## config.mk

```make
export PLATFORM = asap7
export DESIGN_NAME = verificador_sumador4
export DESIGN_NICKNAME = d
export VERILOG_FILES = /design/src/rtl/verificador_sumador4_pkg.sv /design/src/rtl/verificador_sumador4_linea_retardo.sv /design/src/rtl/verificador_sumador4.sv
export SDC_FILE = /design/constraint.sdc
export NUM_CORES = 1
export LEC_CHECK = 0
export ABC_AREA = 1
export BUFFER_PORTS_ARGS = -buffer_cell BUFx2_ASAP7_75t_R
export CAP_MARGIN = 20
export CORE_ASPECT_RATIO = 1.25
export CORE_MARGIN = 1
export CORE_UTILIZATION = 30
export CORNER = BC
export CTS_BUF_LIST = BUFx8_ASAP7_75t_R BUFx16f_ASAP7_75t_R
export CTS_CLUSTER_SIZE = 10
export DETAILED_ROUTE_END_ITERATION = 16
export SLEW_MARGIN = 20
export SYNTH_ARGS = -nofsm -noshare
export SYNTH_HDL_FRONTEND = slang
export SYNTH_SLANG_ARGS = --single-unit
export TNS_END_PERCENT = 10
```

## constraint.sdc

```tcl
# times in ps, capacitances in fF
create_clock -name Reloj -period 600 [get_ports Reloj]
set_clock_uncertainty 15 [all_clocks]
set_input_delay 60 -clock Reloj [delete_from_list [all_inputs] [get_ports Reloj]]
set_output_delay 60 -clock Reloj [all_outputs]
set_load 1 [all_outputs]
```

## src/rtl/verificador_sumador4_pkg.sv

```systemverilog
// Shared constants and FSM encoding for the 4-bit adder sweep checker.
//   ANCHO          operand width of the adder under test
//   COMBINACIONES  values per operand (2**ANCHO)
//   TOTAL_PARES    operand pairs in one full sweep
//   ANCHO_ETIQUETA width of the {valid, X, Y} tag carried by the delay line
package verificador_sumador4_pkg;

  localparam int unsigned ANCHO          = 4;
  localparam int unsigned COMBINACIONES  = 16;
  localparam int unsigned TOTAL_PARES    = 256;
  localparam int unsigned ANCHO_ETIQUETA = 2 * ANCHO + 1;

  typedef enum logic [1:0] {
    REPOSO = 2'd0,
    GENERA = 2'd1,
    DRENA  = 2'd2,
    FIN    = 2'd3
  } estado_t;

endpackage

```

## src/rtl/verificador_sumador4_linea_retardo.sv

```systemverilog
// Fixed-depth register delay line with asynchronous clear.
//   clk      rising-edge clock
//   rst      asynchronous active-high clear of every stage
//   entrada  word captured into the first stage each cycle
//   salida   word leaving the last stage (PROFUNDIDAD cycles later)
module linea_retardo #(
  parameter int unsigned PROFUNDIDAD = 1,
  parameter int unsigned ANCHO_DATOS = 1
) (
  input  logic                   clk,
  input  logic                   rst,
  input  logic [ANCHO_DATOS-1:0] entrada,
  output logic [ANCHO_DATOS-1:0] salida
);

  logic [ANCHO_DATOS-1:0] etapas [PROFUNDIDAD];

  always_ff @(posedge clk or posedge rst) begin
    if (rst) begin
      for (int unsigned i = 0; i < PROFUNDIDAD; i++) begin
        etapas[i] <= '0;
      end
    end else begin
      etapas[0] <= entrada;
      for (int unsigned i = 1; i < PROFUNDIDAD; i++) begin
        etapas[i] <= etapas[i-1];
      end
    end
  end

  assign salida = etapas[PROFUNDIDAD-1];

endmodule

```

## src/rtl/verificador_sumador4.sv

```systemverilog
// Exhaustive checker for a 4-bit adder with LATENCIA cycles of pipeline delay.
// Drives all 256 operand pairs, compares each returned {carry, sum} against
// X+Y and reports a mismatch count plus the first failing pair.
//   Reloj        clock, rising edge
//   Reset        asynchronous active-high reset
//   Inicio       start request (accepted only when idle or finished)
//   SalidaDUT    sum from the adder under test
//   CarriDUT     carry-out from the adder under test
//   XDut, YDut   registered operands to the adder
//   Ocupado      sweep or drain in progress
//   Hecho        sweep completed, held until next start
//   Pasa         Hecho with zero mismatches
//   Errores      mismatch count of the current or last sweep
//   FalloValido  at least one mismatch recorded
//   PrimerFallo  {X,Y} of the first mismatching pair
module verificador_sumador4
  import verificador_sumador4_pkg::*;
#(
  parameter int unsigned LATENCIA = 0
) (
  input  logic             Reloj,
  input  logic             Reset,
  input  logic             Inicio,
  input  logic [ANCHO-1:0] SalidaDUT,
  input  logic             CarriDUT,
  output logic [ANCHO-1:0] XDut,
  output logic [ANCHO-1:0] YDut,
  output logic             Ocupado,
  output logic             Hecho,
  output logic             Pasa,
  output logic [8:0]       Errores,
  output logic             FalloValido,
  output logic [7:0]       PrimerFallo
);

  localparam logic [1:0]         FIN_DRENA = 2'(LATENCIA);
  localparam logic [2*ANCHO-1:0] UNO_PAR   = (2*ANCHO)'(1);

  estado_t estado, estado_sig;

  logic [ANCHO-1:0] x_sig, y_sig;
  logic             valida_sig;
  logic             arranque;
  logic [1:0]       contador_drena;

  logic [ANCHO_ETIQUETA-1:0] etiqueta_in, etiqueta_out;
  logic                      comp_valida;
  logic [ANCHO-1:0]          comp_x, comp_y;
  logic [ANCHO:0]            esperado, obtenido;
  logic                      discrepancia;

  // Next-pair and next-state decode. The delay line is fed with the values
  // about to be loaded into XDut/YDut, so its first stage lines up with the
  // operand registers and a depth of LATENCIA+1 lands each tag on the edge
  // where the adder's answer for that pair is sampled.
  always_comb begin
    estado_sig = estado;
    x_sig      = XDut;
    y_sig      = YDut;
    arranque   = 1'b0;
    case (estado)
      REPOSO, FIN: begin
        if (Inicio) begin
          arranque   = 1'b1;
          estado_sig = GENERA;
          x_sig      = '0;
          y_sig      = '0;
        end
      end
      GENERA: begin
        if (XDut == '1 && YDut == '1) begin
          estado_sig = DRENA;
        end else begin
          // Y is the low half, so its wrap carries into X.
          {x_sig, y_sig} = {XDut, YDut} + UNO_PAR;
        end
      end
      DRENA: begin
        if (contador_drena == FIN_DRENA) begin
          estado_sig = FIN;
        end
      end
      default: estado_sig = REPOSO;
    endcase
    valida_sig = (estado_sig == GENERA);
  end

  assign etiqueta_in = {valida_sig, x_sig, y_sig};

  linea_retardo #(
    .PROFUNDIDAD(LATENCIA + 1),
    .ANCHO_DATOS(ANCHO_ETIQUETA)
  ) u_linea (
    .clk    (Reloj),
    .rst    (Reset),
    .entrada(etiqueta_in),
    .salida (etiqueta_out)
  );

  assign {comp_valida, comp_x, comp_y} = etiqueta_out;
  assign esperado     = {1'b0, comp_x} + {1'b0, comp_y};
  assign obtenido     = {CarriDUT, SalidaDUT};
  assign discrepancia = comp_valida && (esperado != obtenido);

  always_ff @(posedge Reloj or posedge Reset) begin
    if (Reset) begin
      estado         <= REPOSO;
      XDut           <= '0;
      YDut           <= '0;
      contador_drena <= '0;
      Ocupado        <= 1'b0;
      Hecho          <= 1'b0;
      Errores        <= '0;
      FalloValido    <= 1'b0;
      PrimerFallo    <= '0;
    end else begin
      estado         <= estado_sig;
      XDut           <= x_sig;
      YDut           <= y_sig;
      contador_drena <= (estado == DRENA) ? contador_drena + 2'd1 : '0;
      Ocupado        <= (estado_sig == GENERA) || (estado_sig == DRENA);
      Hecho          <= (estado_sig == FIN);
      if (arranque) begin
        Errores     <= '0;
        FalloValido <= 1'b0;
        PrimerFallo <= '0;
      end else if (discrepancia) begin
        Errores <= Errores + 9'd1;
        if (!FalloValido) begin
          FalloValido <= 1'b1;
          PrimerFallo <= {comp_x, comp_y};
        end
      end
    end
  end

  assign Pasa = Hecho && (Errores == '0);

endmodule

```

## asap7_excerpts/config.mk

```make
# Some lines of asap7/config.mk
# A value set with ?= is a default, which the design's own settings replace.
export DONT_USE_CELLS          = *x1p*_ASAP7* *xp*_ASAP7*
export DONT_USE_CELLS          += SDF* ICG*
export MIN_ROUTING_LAYER       ?= M2
export MIN_CLK_ROUTING_LAYER   ?= M4
export MAX_ROUTING_LAYER       ?= M7
```

## asap7_excerpts/tech.lef

```lef
# Some lines of asap7/lef/asap7_tech_1x_201209.lef
LAYER M1
  TYPE ROUTING ;
  DIRECTION VERTICAL ;
  PITCH 0.036 ;
  WIDTH 0.018 ;
END M1
LAYER M2
  TYPE ROUTING ;
  DIRECTION HORIZONTAL ;
  WIDTH 0.018 ;
  PITCH 0.045 0.036 ;
END M2
LAYER M3
  TYPE ROUTING ;
  DIRECTION VERTICAL ;
  PITCH 0.036 ;
  WIDTH 0.018 ;
END M3
LAYER M4
  TYPE ROUTING ;
  DIRECTION HORIZONTAL ;
  PITCH 0.048 ;
  WIDTH 0.024 ;
END M4
LAYER M5
  TYPE ROUTING ;
  DIRECTION VERTICAL ;
  PITCH 0.048 ;
  WIDTH 0.024 ;
END M5
LAYER M6
  TYPE ROUTING ;
  DIRECTION HORIZONTAL ;
  PITCH 0.064 ;
  WIDTH 0.032 ;
END M6
LAYER M7
  TYPE ROUTING ;
  DIRECTION VERTICAL ;
  PITCH 0.064 ;
  WIDTH 0.032 ;
  TYPE ROUTING ;
  DIRECTION VERTICAL ;
END M7
# Some lines of asap7/lef/asap7sc7p5t_28_R_1x_220121a.lef
SITE asap7sc7p5t
  CLASS CORE ;
  SIZE 0.054 BY 0.270 ;
END asap7sc7p5t
```

## asap7_excerpts/setRC.tcl

```tcl
# Some lines of asap7/setRC.tcl
# kohm/um and fF/um, for estimates until the routed wires are extracted.
set_layer_rc -layer M2 -resistance 4.62311E-02 -capacitance 1.84542E-01
set_layer_rc -layer M3 -resistance 3.63251E-02 -capacitance 1.53955E-01
set_layer_rc -layer M4 -resistance 2.03083E-02 -capacitance 1.89434E-01
set_layer_rc -layer M5 -resistance 1.93005E-02 -capacitance 1.71593E-01
set_layer_rc -layer M6 -resistance 1.18619E-02 -capacitance 1.76146E-01
set_layer_rc -layer M7 -resistance 1.25311E-02 -capacitance 1.47030E-01
set_wire_rc -signal -resistance 3.23151E-02 -capacitance 1.73323E-01
set_wire_rc -clock -resistance 5.13971E-02 -capacitance 1.44549E-01
```

## asap7_excerpts/cells.lib

```liberty
/* Parts of the Liberty data used for synthesis and timing (excerpt, values as in the source).
   Cells: for some kinds of gate, the type with the most total area after synthesis of the first
   run. Some cells of the worst setup path after layout of the first run are included. Delay tables
   are given for some arcs of that path, cut to the rows and columns near its slews and loads. Where
   several tables fit an arc's edges, the slowest sets its delay; tables that set no delay on this
   path are left out. Further tables are examples, with their first few index points only. Units and
   nominal conditions, the same in each file, are given once. Everything else is left out. */
/* asap7/lib/NLDM/asap7sc7p5t_AO_RVT_FF_nldm_211120.lib.gz */
library (asap7sc7p5t_AO_RVT_FF_nldm_211120) {
  delay_model : table_lookup;
  capacitive_load_unit (1,ff);
  leakage_power_unit : "1pW";
  time_unit : "1ps";
  voltage_unit : "1V";
  input_threshold_pct_fall : 50;
  input_threshold_pct_rise : 50;
  nom_temperature : 0;
  nom_voltage : 0.77;
  output_threshold_pct_fall : 50;
  output_threshold_pct_rise : 50;
  slew_lower_threshold_pct_fall : 10;
  slew_lower_threshold_pct_rise : 10;
  slew_upper_threshold_pct_fall : 90;
  slew_upper_threshold_pct_rise : 90;
  operating_conditions (PVT_0P77V_0C) {
    process : 1;
    temperature : 0;
    voltage : 0.77;
  }
  lu_table_template (delay_template_7x7_x1) {
    variable_1 : input_net_transition;
    variable_2 : total_output_net_capacitance;
  }
  cell (AOI21x1_ASAP7_75t_R) {
    area : 0.11664;
    pin (Y) {
      direction : output;
      function : "(!A1 * !B) + (!A2 * !B)";
      timing () {
        related_pin : "A2";
        timing_sense : negative_unate;
        timing_type : combinational;
        cell_rise (delay_template_7x7_x1) {
          index_1 ("10, 20");
          index_2 ("11.52, 23.04");
          values ( \
            "36.3202, 65.4578", \
            "38.7732, 67.8957" \
          );
        }
      }
    }
    pin (A1) {
      direction : input;
      capacitance : 1.23979;
    }
    pin (A2) {
      direction : input;
      capacitance : 1.08977;
    }
    pin (B) {
      direction : input;
      capacitance : 1.24162;
    }
  }
}
/* asap7/lib/NLDM/asap7sc7p5t_INVBUF_RVT_FF_nldm_220122.lib.gz */
library (asap7sc7p5t_INVBUF_RVT_FF_nldm_211120) {
  lu_table_template (delay_template_7x7_x1) {
    variable_1 : input_net_transition;
    variable_2 : total_output_net_capacitance;
  }
  cell (INVx1_ASAP7_75t_R) {
    area : 0.04374;
    leakage_power () {
      value : 32.6162;
    }
    pin (Y) {
      direction : output;
      function : "!A";
      timing () {
        related_pin : "A";
        timing_sense : negative_unate;
        timing_type : combinational;
        cell_fall (delay_template_7x7_x1) {
          index_1 ("80, 160, 320");
          index_2 ("2.88, 5.76");
          values ( \
            "24.021, 35.6269", \
            "30.6629, 45.8437", \
            "38.2493, 58.9832" \
          );
        }
      }
    }
    pin (A) {
      direction : input;
      capacitance : 0.683716;
    }
  }
}
/* asap7/lib/NLDM/asap7sc7p5t_OA_RVT_FF_nldm_211120.lib.gz */
library (asap7sc7p5t_OA_RVT_FF_nldm_211120) {
  lu_table_template (delay_template_7x7_x1) {
    variable_1 : input_net_transition;
    variable_2 : total_output_net_capacitance;
  }
  cell (OAI21x1_ASAP7_75t_R) {
    area : 0.11664;
    leakage_power () {
      value : 91.5746;
    }
    pin (Y) {
      direction : output;
      function : "(!A1 * !A2) + (!B)";
      timing () {
        related_pin : "A2";
        timing_sense : negative_unate;
        timing_type : combinational;
        cell_rise (delay_template_7x7_x1) {
          index_1 ("40, 80, 160");
          index_2 ("0.72, 1.44, 2.88");
          values ( \
            "13.2696, 15.9262, 20.5735", \
            "17.2274, 20.5181, 26.2519", \
            "23.354, 27.4966, 34.5892" \
          );
        }
      }
    }
    pin (A1) {
      direction : input;
      capacitance : 1.23921;
    }
    pin (A2) {
      direction : input;
      capacitance : 1.07892;
    }
    pin (B) {
      direction : input;
      capacitance : 1.37889;
    }
  }
}
/* asap7/lib/NLDM/asap7sc7p5t_SIMPLE_RVT_FF_nldm_211120.lib.gz */
library (asap7sc7p5t_SIMPLE_RVT_FF_nldm_250407) {
  lu_table_template (delay_template_7x7) {
    variable_1 : input_net_transition;
    variable_2 : total_output_net_capacitance;
  }
  cell (MAJx2_ASAP7_75t_R) {
    area : 0.13122;
    pin (Y) {
      direction : output;
      function : "(A * B) + (A * C) + (B * C)";
      timing () {
        related_pin : "A";
        timing_sense : positive_unate;
        timing_type : combinational;
        when : "(B * !C)";
        cell_fall (delay_template_7x7) {
          index_1 ("5, 10, 20, 40");
          index_2 ("1.44, 2.88");
          values ( \
            "18.768, 21.3224", \
            "20.2179, 22.7598", \
            "23.2714, 25.7979", \
            "28.4215, 31.0341" \
          );
        }
      }
    }
    pin (A) {
      direction : input;
      capacitance : 0.660089;
    }
    pin (B) {
      direction : input;
      capacitance : 1.2507;
    }
    pin (C) {
      direction : input;
      capacitance : 1.07706;
    }
  }
  cell (NOR3x1_ASAP7_75t_R) {
    area : 0.16038;
    pin (Y) {
      direction : output;
      function : "(!A * !B * !C)";
      timing () {
        related_pin : "C";
        timing_sense : negative_unate;
        timing_type : combinational;
        cell_rise (delay_template_7x7) {
          index_1 ("10, 20, 40");
          index_2 ("0.72, 1.44, 2.88");
          values ( \
            "9.84911, 11.7959, 15.6002", \
            "11.361, 13.5106, 17.5203", \
            "13.2772, 15.7221, 20.1755" \
          );
        }
      }
    }
    pin (A) {
      direction : input;
      capacitance : 1.43523;
    }
    pin (B) {
      direction : input;
      capacitance : 1.39649;
    }
    pin (C) {
      direction : input;
      capacitance : 1.3572;
    }
  }
  cell (XOR2x2_ASAP7_75t_R) {
    area : 0.16038;
    pin (Y) {
      direction : output;
      function : "(A * !B) + (!A * B)";
      timing () {
        related_pin : "A";
        timing_sense : positive_unate;
        timing_type : combinational;
        when : "!B";
        cell_fall (delay_template_7x7) {
          index_1 ("20, 40");
          index_2 ("1.44, 2.88");
          values ( \
            "23.4707, 26.0325", \
            "28.8609, 31.5017" \
          );
        }
      }
    }
    pin (A) {
      direction : input;
      capacitance : 0.995826;
    }
    pin (B) {
      direction : input;
      capacitance : 1.08174;
    }
  }
}
/* asap7/lib/NLDM/asap7sc7p5t_SEQ_RVT_FF_nldm_220123.lib */
library (asap7sc7p5t_SEQ_RVT_FF_nldm_220123) {
  lu_table_template (delay_template_7x7) {
    variable_1 : input_net_transition;
    variable_2 : total_output_net_capacitance;
  }
  power_lut_template (passive_power_template_7x1) {
    variable_1 : input_transition_time;
  }
  cell (DFFASRHQNx1_ASAP7_75t_R) {
    area : 0.37908;
    leakage_power () {
      value : 190.671;
    }
    pin (QN) {
      direction : output;
      function : "IQN";
      timing () {
        related_pin : "CLK";
        timing_sense : non_unate;
        timing_type : rising_edge;
        cell_fall (delay_template_7x7) {
          index_1 ("10, 20");
          index_2 ("5.76, 11.52");
          values ( \
            "57.9249, 73.4601", \
            "60.73, 76.2625" \
          );
        }
      }
    }
    pin (CLK) {
      direction : input;
      capacitance : 0.503152;
      internal_power () {
        when : "(!D * !RESETN * !SETN * !QN)";
        rise_power (passive_power_template_7x1) {
          index_1 ("5, 10");
          values ( \
            "0.3345, 0.32966" \
          );
        }
      }
    }
    pin (D) {
      direction : input;
      capacitance : 0.623429;
    }
    pin (RESETN) {
      direction : input;
      capacitance : 0.802909;
    }
    pin (SETN) {
      direction : input;
      capacitance : 1.16446;
    }
    ff (IQN,IQNN) {
      clear : "!SETN";
      clocked_on : "CLK";
      next_state : "!D";
      preset : "!RESETN";
    }
  }
}
```

# Cells and area after synthesis of the first run, for the excerpt's cell types
synth_cells_by_type:
  columns: ["lib_cell", "n", "area_um2"]
  rows:
  - ["DFFASRHQNx1", 33, 12.510]
  - ["OAI21x1", 24, 2.799]
  - ["INVx1", 38, 1.662]
  - ["XOR2x2", 8, 1.283]
  - ["AOI21x1", 6, 0.700]
  - ["MAJx2", 2, 0.262]
  - ["NOR3x1", 1, 0.160]
  - ["other types (27)", 123, 13.122]
  - ["total", 235, 32.499]

# Cell delays on the worst setup path of the routed design of the first run
# Loads are pin plus wire capacitance. Wire resistance can move a delay away from a plain table lookup.
layout_launch:
  kind: "register to register"
  launch_clock_arrival_ps: 34.9
layout_path_arcs:
  columns: ["lib_cell", "arc", "edges", "wire_delay_in_ps", "input_transition_ps", "fanout", "load_fF", "cell_delay_ps"]
  rows:
  - ["DFFASRHQNx1", "CLK->QN", "rise->fall", 0.0, 10.1, 7, 9.51, 67.4]
  - ["INVx1", "A->Y", "fall->rise", 1.1, 61.8, 3, 2.49, 23.5]
  - ["NAND2x1", "A->Y", "rise->fall", 0.2, 29.4, 1, 0.74, 8.3]
  - ["MAJx2", "A->Y", "fall->fall", 0.1, 10.2, 1, 0.72, 19.0]
  - ["MAJx2", "A->Y", "fall->fall", 0.1, 7.9, 1, 1.70, 20.0]
  - ["FAx1", "CI->CON", "fall->rise", 0.1, 10.3, 1, 1.28, 18.0]
  - ["FAx1", "CON->SN", "rise->fall", 0.0, 37.0, 1, 1.08, 15.3]
  - ["XOR2x2", "A->Y", "fall->fall", 0.1, 29.0, 2, 2.55, 27.8]
  - ["NOR3x1", "C->Y", "fall->rise", 0.2, 11.9, 2, 2.69, 15.4]
  - ["NAND3x1", "A->Y", "rise->fall", 0.1, 22.0, 1, 1.14, 9.3]
  - ["AOI21x1", "A2->Y", "fall->rise", 0.1, 13.2, 12, 14.17, 43.1]
  - ["INVx1", "A->Y", "rise->fall", 0.8, 90.2, 4, 4.84, 32.9]
  - ["OAI21x1", "A2->Y", "fall->rise", 0.3, 45.6, 1, 0.80, 14.1]
layout_capture:
  t_arrival_ps: 352.1
  t_required_ps: 605.9
  path_slack_ps: 253.8

==> results of run 1 <==
-- placed cells by master (no fill, tap or decap), types with 2 or more instances in the layout --
master / n
INVx1: 39
NAND2x2: 4
XOR2x1: 2
DFFASRHQNx1: 33
TIEHIx1: 33
AND2x2: 4
MAJx2: 2
XNOR2x1: 2
OR4x1: 2
OA21x2: 5
NOR2x1: 19
AO21x1: 18
NAND3x1: 9
XOR2x2: 8
OAI21x1: 24
AOI21x1: 6
INVx2: 4
BUFx2: 36
FAx1: 2
OR3x1: 2
NAND2x1: 19
BUFx8: 6
XNOR2x2: 3
NOR2x2: 5
-- area by class of cell --
type / count / area (µm²)
Tie cell: 33 / 1.44
Inverter: 42 / 1.90
Timing Repair Buffer: 36 / 2.62
Tap cell: 84 / 2.45
Sequential cell: 33 / 12.5
Clock buffer: 6 / 1.05
Fill cell: 552 / 66.2
Multi-Input combinational cell: 143 / 16.5
Clock inverter: 1 / 0.0437
-- path summary, 6_finish.rpt --
| kind | slack, ps | endpoint | cells after the start | start |
|---|---|---|---|---|
| max | 254 | Errores[2] | 11 | u_linea.salida[0] |
| min | 24 | PrimerFallo[3] | 1 | PrimerFallo[3] |
| max reg2reg | 254 | Errores[2] | 11 | u_linea.salida[0] |
| min reg2reg | 24 | PrimerFallo[3] | 1 | PrimerFallo[3] |
| max in group asynchronous | 479 | u_linea.salida[2] | 2 | Reset |
| min in group asynchronous | 64 | PrimerFallo[5] | 2 | Reset |
-- metal layers --
metal,routed length (µm),share of wire (%)
M6,0,0
M2,222,38
M7,0,0
M3,295,51
M5,14,2.4
M4,50,8.6
-- power groups by stage --
stage	registers [mW]	logic, mW	clock network [mW]
after floorplan	0.140	0.274	0
after global placement	0.161	0.278	0
after detailed placement	0.161	0.279	0
after CTS	0.159	0.280	0.0749
after global routing	0.162	0.291	0.0772
final	0.159	0.277	0.0734
-- registers in the layout, indices dropped and copies added, names as in the netlist --
register	cells
Errores	9
u_linea.salida	9
Hecho	1
contador_drena	2
Ocupado	1
PrimerFallo	8
estado	2
FalloValido	1
-- per-stage QoR --
stage / util (%) / power [mW]
after floorplan: - / 0.414
after global placement: 35.7 / 0.438
after detailed placement: 35.7 / 0.440
after CTS: 36.8 / 0.514
after global routing: 36.8 / 0.531
final: 36.8 / 0.509
-- kinds of logic after synthesis --
logic type | count (synthesis)
AOI/OAI and AO/OA | 54
xor gates and xnor gates | 15
adders and majority gates | 4
buffers and inverters | 58
DFF | 33
other | 1
and+or+nand+nor | 70
==> impl_metrics.py, run 1 <==
metrics = {
    "logic_synthesis": {
        "synth_compound_area_share_pct": 17.6,
        "yosysWarnings": 1,
        "synthTopCellsByCount": "INVx1, DFFASRHQNx1, OAI21x1",
        "yosys.cell_types.count": 34,
        "synth_most_common_cell": "INVx1",
        "yosysTopAreaCellShare_pct": 38.5,
        "synth-simple-area-share_pct": 23.5,
        "synth_comb_area_leader": "simple AND/OR/NAND/NOR gates",
        "synth_xor_area_share_pct": 7.58,
        "ys.flop_type": "DFFASRHQNx1",
        "synth_area_leaders": "DFFASRHQNx1, OAI21x1, INVx1",
        "post-synth-top-area-cell": "DFFASRHQNx1",
        "syn_area_um2": 32.5,
        "syn_inst": 235,
        "yosys.area_share.adder_pct": 2.06,
        "async_flop_share_pct": 100,
        "ys_seq_area_share_pct": 38.5,
        "syn_avg_cell_area_um2": 0.138,
        "synth_seq_cells": 33,
    },
    "die": {
        "fp.dieH_um": 13.6,
        "die_x_um": 11.3,
        "core_area_um2": 105,
        "ios": 37,
        "rows": 42,
        "start_util_pct": 31.0,
        "die_area_um2": 154,
    },
    "grt": {
        "grt_first_pass_wirelength_um": 946,
        "grt_pass1_vias": 2003,
        "m3_usage_pct": 10.4,
        "grt_max_degree": 34,
        "use_m4_pct": 1.89,
        "track_usage_pct": 4.90,
        "grt_use_m2_pct": 10.2,
        "gr-total-overflow": 0,
        "busiest_layer": "M3",
    },
    "critical_path": {
        "path_cells": "INVx1 > NAND2x1 > MAJx2 > MAJx2 > FAx1 > XOR2x2 > NOR3x1 > NAND3x1 > AOI21x1 > INVx1 > OAI21x1",
        "crit_path_end_kind": "flop",
        "path_max_fanout": 12,
        "crit_type": "flop to flop",
        "crit_path_start_kind": "flop",
        "max_stage_delay_ps": 67,
        "crit_slowest_cell": "DFFASRHQNx1",
        "cp_num_buf_inv": 2,
        "path_delay_family": "adder cells",
        "cp_data_required_time_ps": 606,
        "arrival_ps": 352,
    },
    "power": {
        "p_switching_mw": 0.221,
        "seq_power_share_pct": 31.2,
        "internal_power_mw": 0.288,
        "cellLeakagePower_nw": 19.1,
        "p_clk_share_pct": 14.4,
        "ir_worst_vdd_mv": 2.60,
        "cellPowerDensity_nw_per_um2": 13200,
        "switching_share_pct": 43.4,
        "combPwrFrac_pct": 54.4,
    },
    "clock_network": {
        "cts.sinks": 33,
        "cts_tree": "built",
        "cts_root_buffer": "BUFx8",
        "clkTransAtPathRegs_ps": 10,
        "clk_latency_ps": 36,
        "htree_levels": 2,
        "numCtsBuffers": 5,
        "cts_resized": 0,
        "clockBufferDepth": 2,
        "holdBufCountCts": 0,
        "cts_setup_buffers": 0,
    },
    "timing": {
        "maxSlewViolCount": 0,
        "setup_ws_ps": 254,
        "tightestPinTransition_ps": 207,
        "fmax_ghz": 2.89,
        "hold_viol": 0,
        "setup_viol": 0,
        "timing.slew.headroom_pct": 35.2,
        "fin_crit_sh_pct": 57.7,
        "fin_crit_ps": 346,
        "tns_ps": 0,
        "hold_slack_ps": 23.9,
        "rsz0062_at_grt": "false",
    },
    "placed_design": {
        "place_ws_ps": 256,
        "dpl.cell_count": 371,
        "place_area_um2": 37.4,
        "place_hpwl_um": 463,
        "place.gp.congestion": 0.531,
        "portBuffers": 36,
    },
    "drt": {
        "vias_per_cell": 5.40,
        "wire_per_inst_um": 1.54,
        "ant_nets": 0,
        "drc": 0,
        "routed_wl_um": 583,
        "dr.first_iter.drc_count": 53,
        "drt_pass1_iterations": 2,
        "dr_total_vias": 2043,
    },
    "cells_and_area": {
        "n_antenna_cell": 0,
        "area_delta_synth_final_pct": 18.4,
        "final_area_um2": 38.5,
        "drive_gt1_share_pct": 26.9,
        "nets": 304,
        "fin_cells": 378,
    },
    "outcome": {
        "status": "finished clean",
    },
    "min_path": {
        "holdCritPathClass": "flop to flop",
    },
    "job": {
        "cap_violations": 0,
    },
}
(Power assumes the default switching activity.)
==> run 2, diff against run 1 <==
==> constraint.sdc (replaced) <==
# times in ps, capacitances in fF
create_clock -name Reloj -period 300 [get_ports Reloj]
set_clock_uncertainty 15 [all_clocks]
set_input_delay 30 -clock Reloj [delete_from_list [all_inputs] [get_ports Reloj]]
set_output_delay 30 -clock Reloj [all_outputs]
set_load 1 [all_outputs]
==> run 2 against run 1 <==
Against the previous run:
- flip-flop and latch count unchanged
- global-route usage increased by 0.11 points
- final cell count increased by 2.6%
- clock power increased by 88%
- count of clock-buffer cells in the layout decreased by 1
- power increased by 100%
- register-to-register slack got worse by 240 ps
- critical endpoint is now PrimerFallo[1]
==> impl_metrics.py, run 2 (synthesis gave the netlist of run 1 again) <==
metrics = {
    "power": {
        "power.total_mw": 1.04,
        "switching_share_pct": 43.6,
        "cellPowerDensity_nw_per_um2": 26500,
        "seq_power_share_pct": 27.6,
        "internal_power_mw": 0.586,
        "combPwrFrac_pct": 59.0,
        "p_clk_share_pct": 13.3,
        "ir_worst_vdd_mv": 5.70,
        "cellLeakagePower_nw": 19.8,
        "p_switching_mw": 0.454,
    },
    "cells_and_area": {
        "final_cell_mix": "INVx1, BUFx2, DFFASRHQNx1, TIEHIx1, OAI21x1",
        "fin_util_pct": 37.5,
        "final_common_cell": "INVx1",
        "drive_gt1_share_pct": 29.3,
        "n_antenna_cell": 0,
        "nets": 313,
        "area_delta_synth_final_pct": 20.9,
    },
    "critical_path": {
        "path_max_fanout": 5,
        "crit_path_start_kind": "flop",
        "cp-startpoint": "u_linea.salida[0]",
        "endpoint": "PrimerFallo[1]",
        "crit_path_end_kind": "flop",
        "crit_type": "flop to flop",
        "r2r-end": "PrimerFallo[1]",
        "worstReg2RegStart": "u_linea.salida[0]",
        "ff2ff_setup_slack_ps": 14,
        "arrival_ps": 294,
        "cp_data_required_time_ps": 307,
        "rr_worst_depth": 12,
    },
    "timing": {
        "rsz0062_at_grt": "false",
        "timing.slew.headroom_pct": 76.5,
        "fin_crit_sh_pct": 95.5,
        "hold_viol": 0,
        "fin_crit_ps": 286,
        "tightestPinTransition_ps": 75.3,
        "maxSlewViolCount": 0,
        "fmax_ghz": 3.49,
        "setup_viol": 0,
        "tns_ps": 0,
    },
    "clock_network": {
        "clockBufferDepth": 2,
        "clkTransAtPathRegs_ps": 11,
        "numCtsBuffers": 5,
        "cts.sinks": 33,
        "cts_tree": "built",
        "htree_levels": 2,
        "cts_root_buffer": "BUFx8",
        "cts_resized": 0,
        "holdBufCountCts": 0,
        "clk_latency_ps": 36,
        "cts_setup_buffers": 0,
    },
    "drt": {
        "wire_per_inst_um": 1.52,
        "m2Wirelength_um": 225,
        "ant_nets": 0,
        "drc": 0,
        "routed_wl_um": 589,
        "dr_total_vias": 2109,
        "dr.first_iter.drc_count": 27,
        "routed-wl-m3_um": 292,
        "drt_pass1_iterations": 2,
        "vias_per_cell": 5.44,
        "dr_wl_m4_um": 53,
    },
    "placed_design": {
        "place_hpwl_um": 471,
        "place.gp.congestion": 0.557,
        "portBuffers": 36,
    },
    "grt": {
        "grt_pass1_vias": 2005,
        "grt_max_degree": 34,
        "track_usage_pct": 5.00,
        "grt_first_pass_wirelength_um": 967,
        "gr-total-overflow": 0,
    },
    "min_path": {
        "holdCritPathClass": "input port to async pin",
    },
    "die": {
        "die_area_um2": 154,
        "core_area_um2": 105,
        "rows": 42,
        "die_x_um": 11.3,
        "start_util_pct": 31.0,
        "fp.dieH_um": 13.6,
        "ios": 37,
    },
    "job": {
        "cap_violations": 0,
    },
    "outcome": {
        "status": "finished clean",
    },
}
run 2: cell count changes in the layout (fill, tap and decap cells not counted):
cell / before / now
INVx2: 4 / 6
BUFx8: 6 / 5
BUFx6f: 0 / 1
BUFx3: 0 / 8
run 2: worst max-delay path, stage by stage, from the launching register on:
cell and delay [ps]:
DFFASRHQNx1 43, INVx1 15, NAND2x1 8, MAJx2 19, MAJx2 20, FAx1 32, XOR2x2 28, NOR3x1 15
NAND2x1 9, OAI21x1 14, AOI21x1 19, BUFx3 24, OAI21x1 9
run 2: power groups by stage:
stage	Sequential, mW	Clock [mW]	Combinational (mW)
6_report	0.287	0.138	0.614
3_5_place_dp	0.291	0	0.619
2_1_floorplan	0.280	0	0.548
3_3_place_gp	0.291	0	0.614
4_1_cts	0.288	0.142	0.620
5_1_grt	0.293	0.147	0.646
run 2: worst min-delay path by stage:
stage / startpoint / to / cells after the start
final: Reset / PrimerFallo[4] / 3
after global routing: Reset / Hecho / 3
after CTS: Reset / PrimerFallo[4] / 3
after detailed placement: PrimerFallo[3] / PrimerFallo[3] / 1
after global placement: PrimerFallo[2] / PrimerFallo[2] / 1
after floorplan: PrimerFallo[0] / PrimerFallo[0] / 1
run 2: area by class of cell:
| class | count | area, µm² |
|---|---|---|
| Fill cell | 547 | 65.4 |
| Tie cell | 33 | 1.44 |
| Sequential cell | 33 | 12.5 |
| Inverter | 42 | 1.90 |
| Multi-Input combinational cell | 143 | 16.5 |
| Timing Repair Buffer | 45 | 3.47 |
| Clock inverter | 3 | 0.160 |
| Tap cell | 84 | 2.45 |
| Clock buffer | 5 | 0.875 |
run 2: stage by stage:
stage          cell area [µm²]  instances  worst slack [ps]  hold WS, ps
2_1_floorplan             33.9        267              4.15         22.0
3_3_place_gp              38.2        380              20.3         23.7
3_5_place_dp              38.2        380              15.5         24.0
4_1_cts                   39.3        388              14.1         5.73
5_1_grt                   39.3        388              3.08         6.71
6_report                  39.3        388              13.6         4.71
run 2: routing by layer:
layer | global-route usage (%) | part of all wire [%]
M4 | 1.97 | 9.0
M7 | 0 | 0
M2 | 10.8 | 38
M3 | 10.1 | 50
M6 | 0 | 0
M5 | 1.55 | 3.1
==> run 3, diff against run 2 <==
--- a/config.mk
+++ b/config.mk
@@ -15,6 +15,7 @@
 export CTS_BUF_LIST = BUFx8_ASAP7_75t_R BUFx16f_ASAP7_75t_R
 export CTS_CLUSTER_SIZE = 10
 export DETAILED_ROUTE_END_ITERATION = 16
+export REMOVE_ABC_BUFFERS = 1
 export SLEW_MARGIN = 20
 export SYNTH_ARGS = -nofsm -noshare
 export SYNTH_HDL_FRONTEND = slang
==> run 3 against run 2 <==
Against the previous run:
- final cell count shrank 0.26%
- flip-flop and latch count is the same
- maximum frequency grew 0.11%
- power grew 0.19%
- via count shrank 3.6%
- combinational power is essentially flat
- hold slack gained 1.8 ps
- clock power is essentially flat
==> impl_metrics.py, run 3 (synthesis gave the netlist of run 1 again) <==
metrics = {
    "power": {
        "combPwrFrac_pct": 58.9,
        "cellPowerDensity_nw_per_um2": 26600,
        "p_clk_share_pct": 13.5,
        "cellLeakagePower_nw": 19.8,
        "switching_share_pct": 43.6,
        "internal_power_mw": 0.587,
        "ir_worst_vdd_mv": 5.47,
        "seq_power_share_pct": 27.6,
        "p_switching_mw": 0.455,
    },
    "timing": {
        "rsz0062_at_grt": "false",
        "fmax_ghz": 3.50,
        "hold_slack_ps": 6.52,
        "setup_viol": 0,
        "fin_crit_sh_pct": 95.4,
        "setup_ws_ps": 13.9,
        "hold_viol": 0,
        "tightestPinTransition_ps": 203,
        "fin_crit_ps": 286,
        "timing.slew.headroom_pct": 36.4,
        "maxSlewViolCount": 0,
    },
    "critical_path": {
        "path_max_fanout": 5,
        "arrival_ps": 293,
        "cp_data_required_time_ps": 307,
        "crit_type": "flop to flop",
        "crit_path_start_kind": "flop",
        "rr_worst_depth": 12,
        "crit_path_end_kind": "flop",
    },
    "drt": {
        "m2Wirelength_um": 218,
        "drc": 0,
        "drt_pass1_iterations": 2,
        "dr_total_vias": 2033,
        "wire_per_inst_um": 1.48,
        "dr.first_iter.drc_count": 64,
        "ant_nets": 0,
        "vias_per_cell": 5.25,
        "dr_wl_m4_um": 40,
        "routed-wl-m3_um": 298,
        "top_layer": "M5",
        "routed_wl_um": 571,
    },
    "clock_network": {
        "clk_latency_ps": 36,
        "numCtsBuffers": 5,
        "clockBufferDepth": 2,
        "htree_levels": 2,
        "cts_root_buffer": "BUFx8",
        "cts_setup_buffers": 0,
        "cts.sinks": 33,
        "holdBufCountCts": 0,
        "cts_tree": "built",
        "cts_resized": 0,
        "clkTransAtPathRegs_ps": 11,
    },
    "grt": {
        "grt_max_degree": 34,
        "gr-total-overflow": 0,
        "grt_pass1_vias": 2001,
        "track_usage_pct": 4.90,
        "grt_first_pass_wirelength_um": 955,
    },
    "cells_and_area": {
        "drive_gt1_share_pct": 29.4,
        "final_area_um2": 39.2,
        "area_delta_synth_final_pct": 20.7,
        "final_common_cell": "INVx1",
        "n_antenna_cell": 0,
        "fin_cells": 387,
        "nets": 312,
        "final_cell_mix": "INVx1, BUFx2, DFFASRHQNx1, TIEHIx1, OAI21x1",
    },
    "die": {
        "rows": 42,
        "core_area_um2": 105,
        "die_x_um": 11.3,
        "fp.dieH_um": 13.6,
        "ios": 37,
        "start_util_pct": 31.0,
        "die_area_um2": 154,
    },
    "placed_design": {
        "place_area_um2": 38.2,
        "portBuffers": 36,
        "place_ws_ps": 17.1,
        "place_hpwl_um": 462,
        "place.gp.congestion": 0.527,
        "dpl.cell_count": 379,
    },
    "min_path": {
        "whs_path_depth": 3,
        "holdCritPathClass": "input port to flop",
    },
    "outcome": {
        "status": "finished clean",
    },
    "job": {
        "cap_violations": 0,
    },
}
run 3: path summary, 6_finish.rpt:
check / startpoint / to / slack, ps
worst min register to register: PrimerFallo[0] / PrimerFallo[0] / 24
worst max register to register: u_linea.salida[0] / PrimerFallo[1] / 14
worst max-delay path: u_linea.salida[0] / PrimerFallo[1] / 14
max in group asynchronous: Reset / PrimerFallo[3] / 211
worst min-delay path: Inicio / estado[1] / 7
min in group asynchronous: Reset / Errores[3] / 32
run 3: power groups by stage:
stage               clock network [mW]  registers, mW  logic [mW]
finish                           0.141          0.287       0.613
global route                     0.149          0.293       0.646
CTS                              0.144          0.289       0.619
detailed placement                   0          0.292       0.618
global placement                     0          0.291       0.614
floorplan                            0          0.310       0.462
run 3: per-layer routing:
metal  vias to the layer above  global-route usage (%)
M1                         817                       -
M2                        1129                    10.2
M3                          73                    10.4
M4                          14                    1.87
M5                           0                    1.31
M6                           0                       0
M7                           -                       0
run 3: critical path, stage by stage (launching register included):
cell and delay (ps):
DFFASRHQNx1 42, INVx1 15, NAND2x1 8, MAJx2 19, MAJx2 20, FAx1 32
XOR2x2 28, NOR3x1 15, NAND2x1 9, OAI21x1 14, AOI21x1 19, BUFx3 24
OAI21x1 10
run 3: layout make-up:
class | count | area [µm²]
Fill cell | 532 | 65.5
Multi-Input combinational cell | 143 | 16.5
Sequential cell | 33 | 12.5
Timing Repair Buffer | 44 | 3.38
Tap cell | 84 | 2.45
Inverter | 42 | 1.90
Tie cell | 33 | 1.44
Clock buffer | 5 | 0.875
Clock inverter | 3 | 0.204
run 3: through the flow:
stage	total power [mW]	setup TNS [ps]	util [%]
after detailed placement	0.910	0	36.4
final	1.04	0	37.5
after global routing	1.09	0	37.5
after CTS	1.05	0	37.5
after global placement	0.905	0	36.4
after floorplan	0.772	-305	-
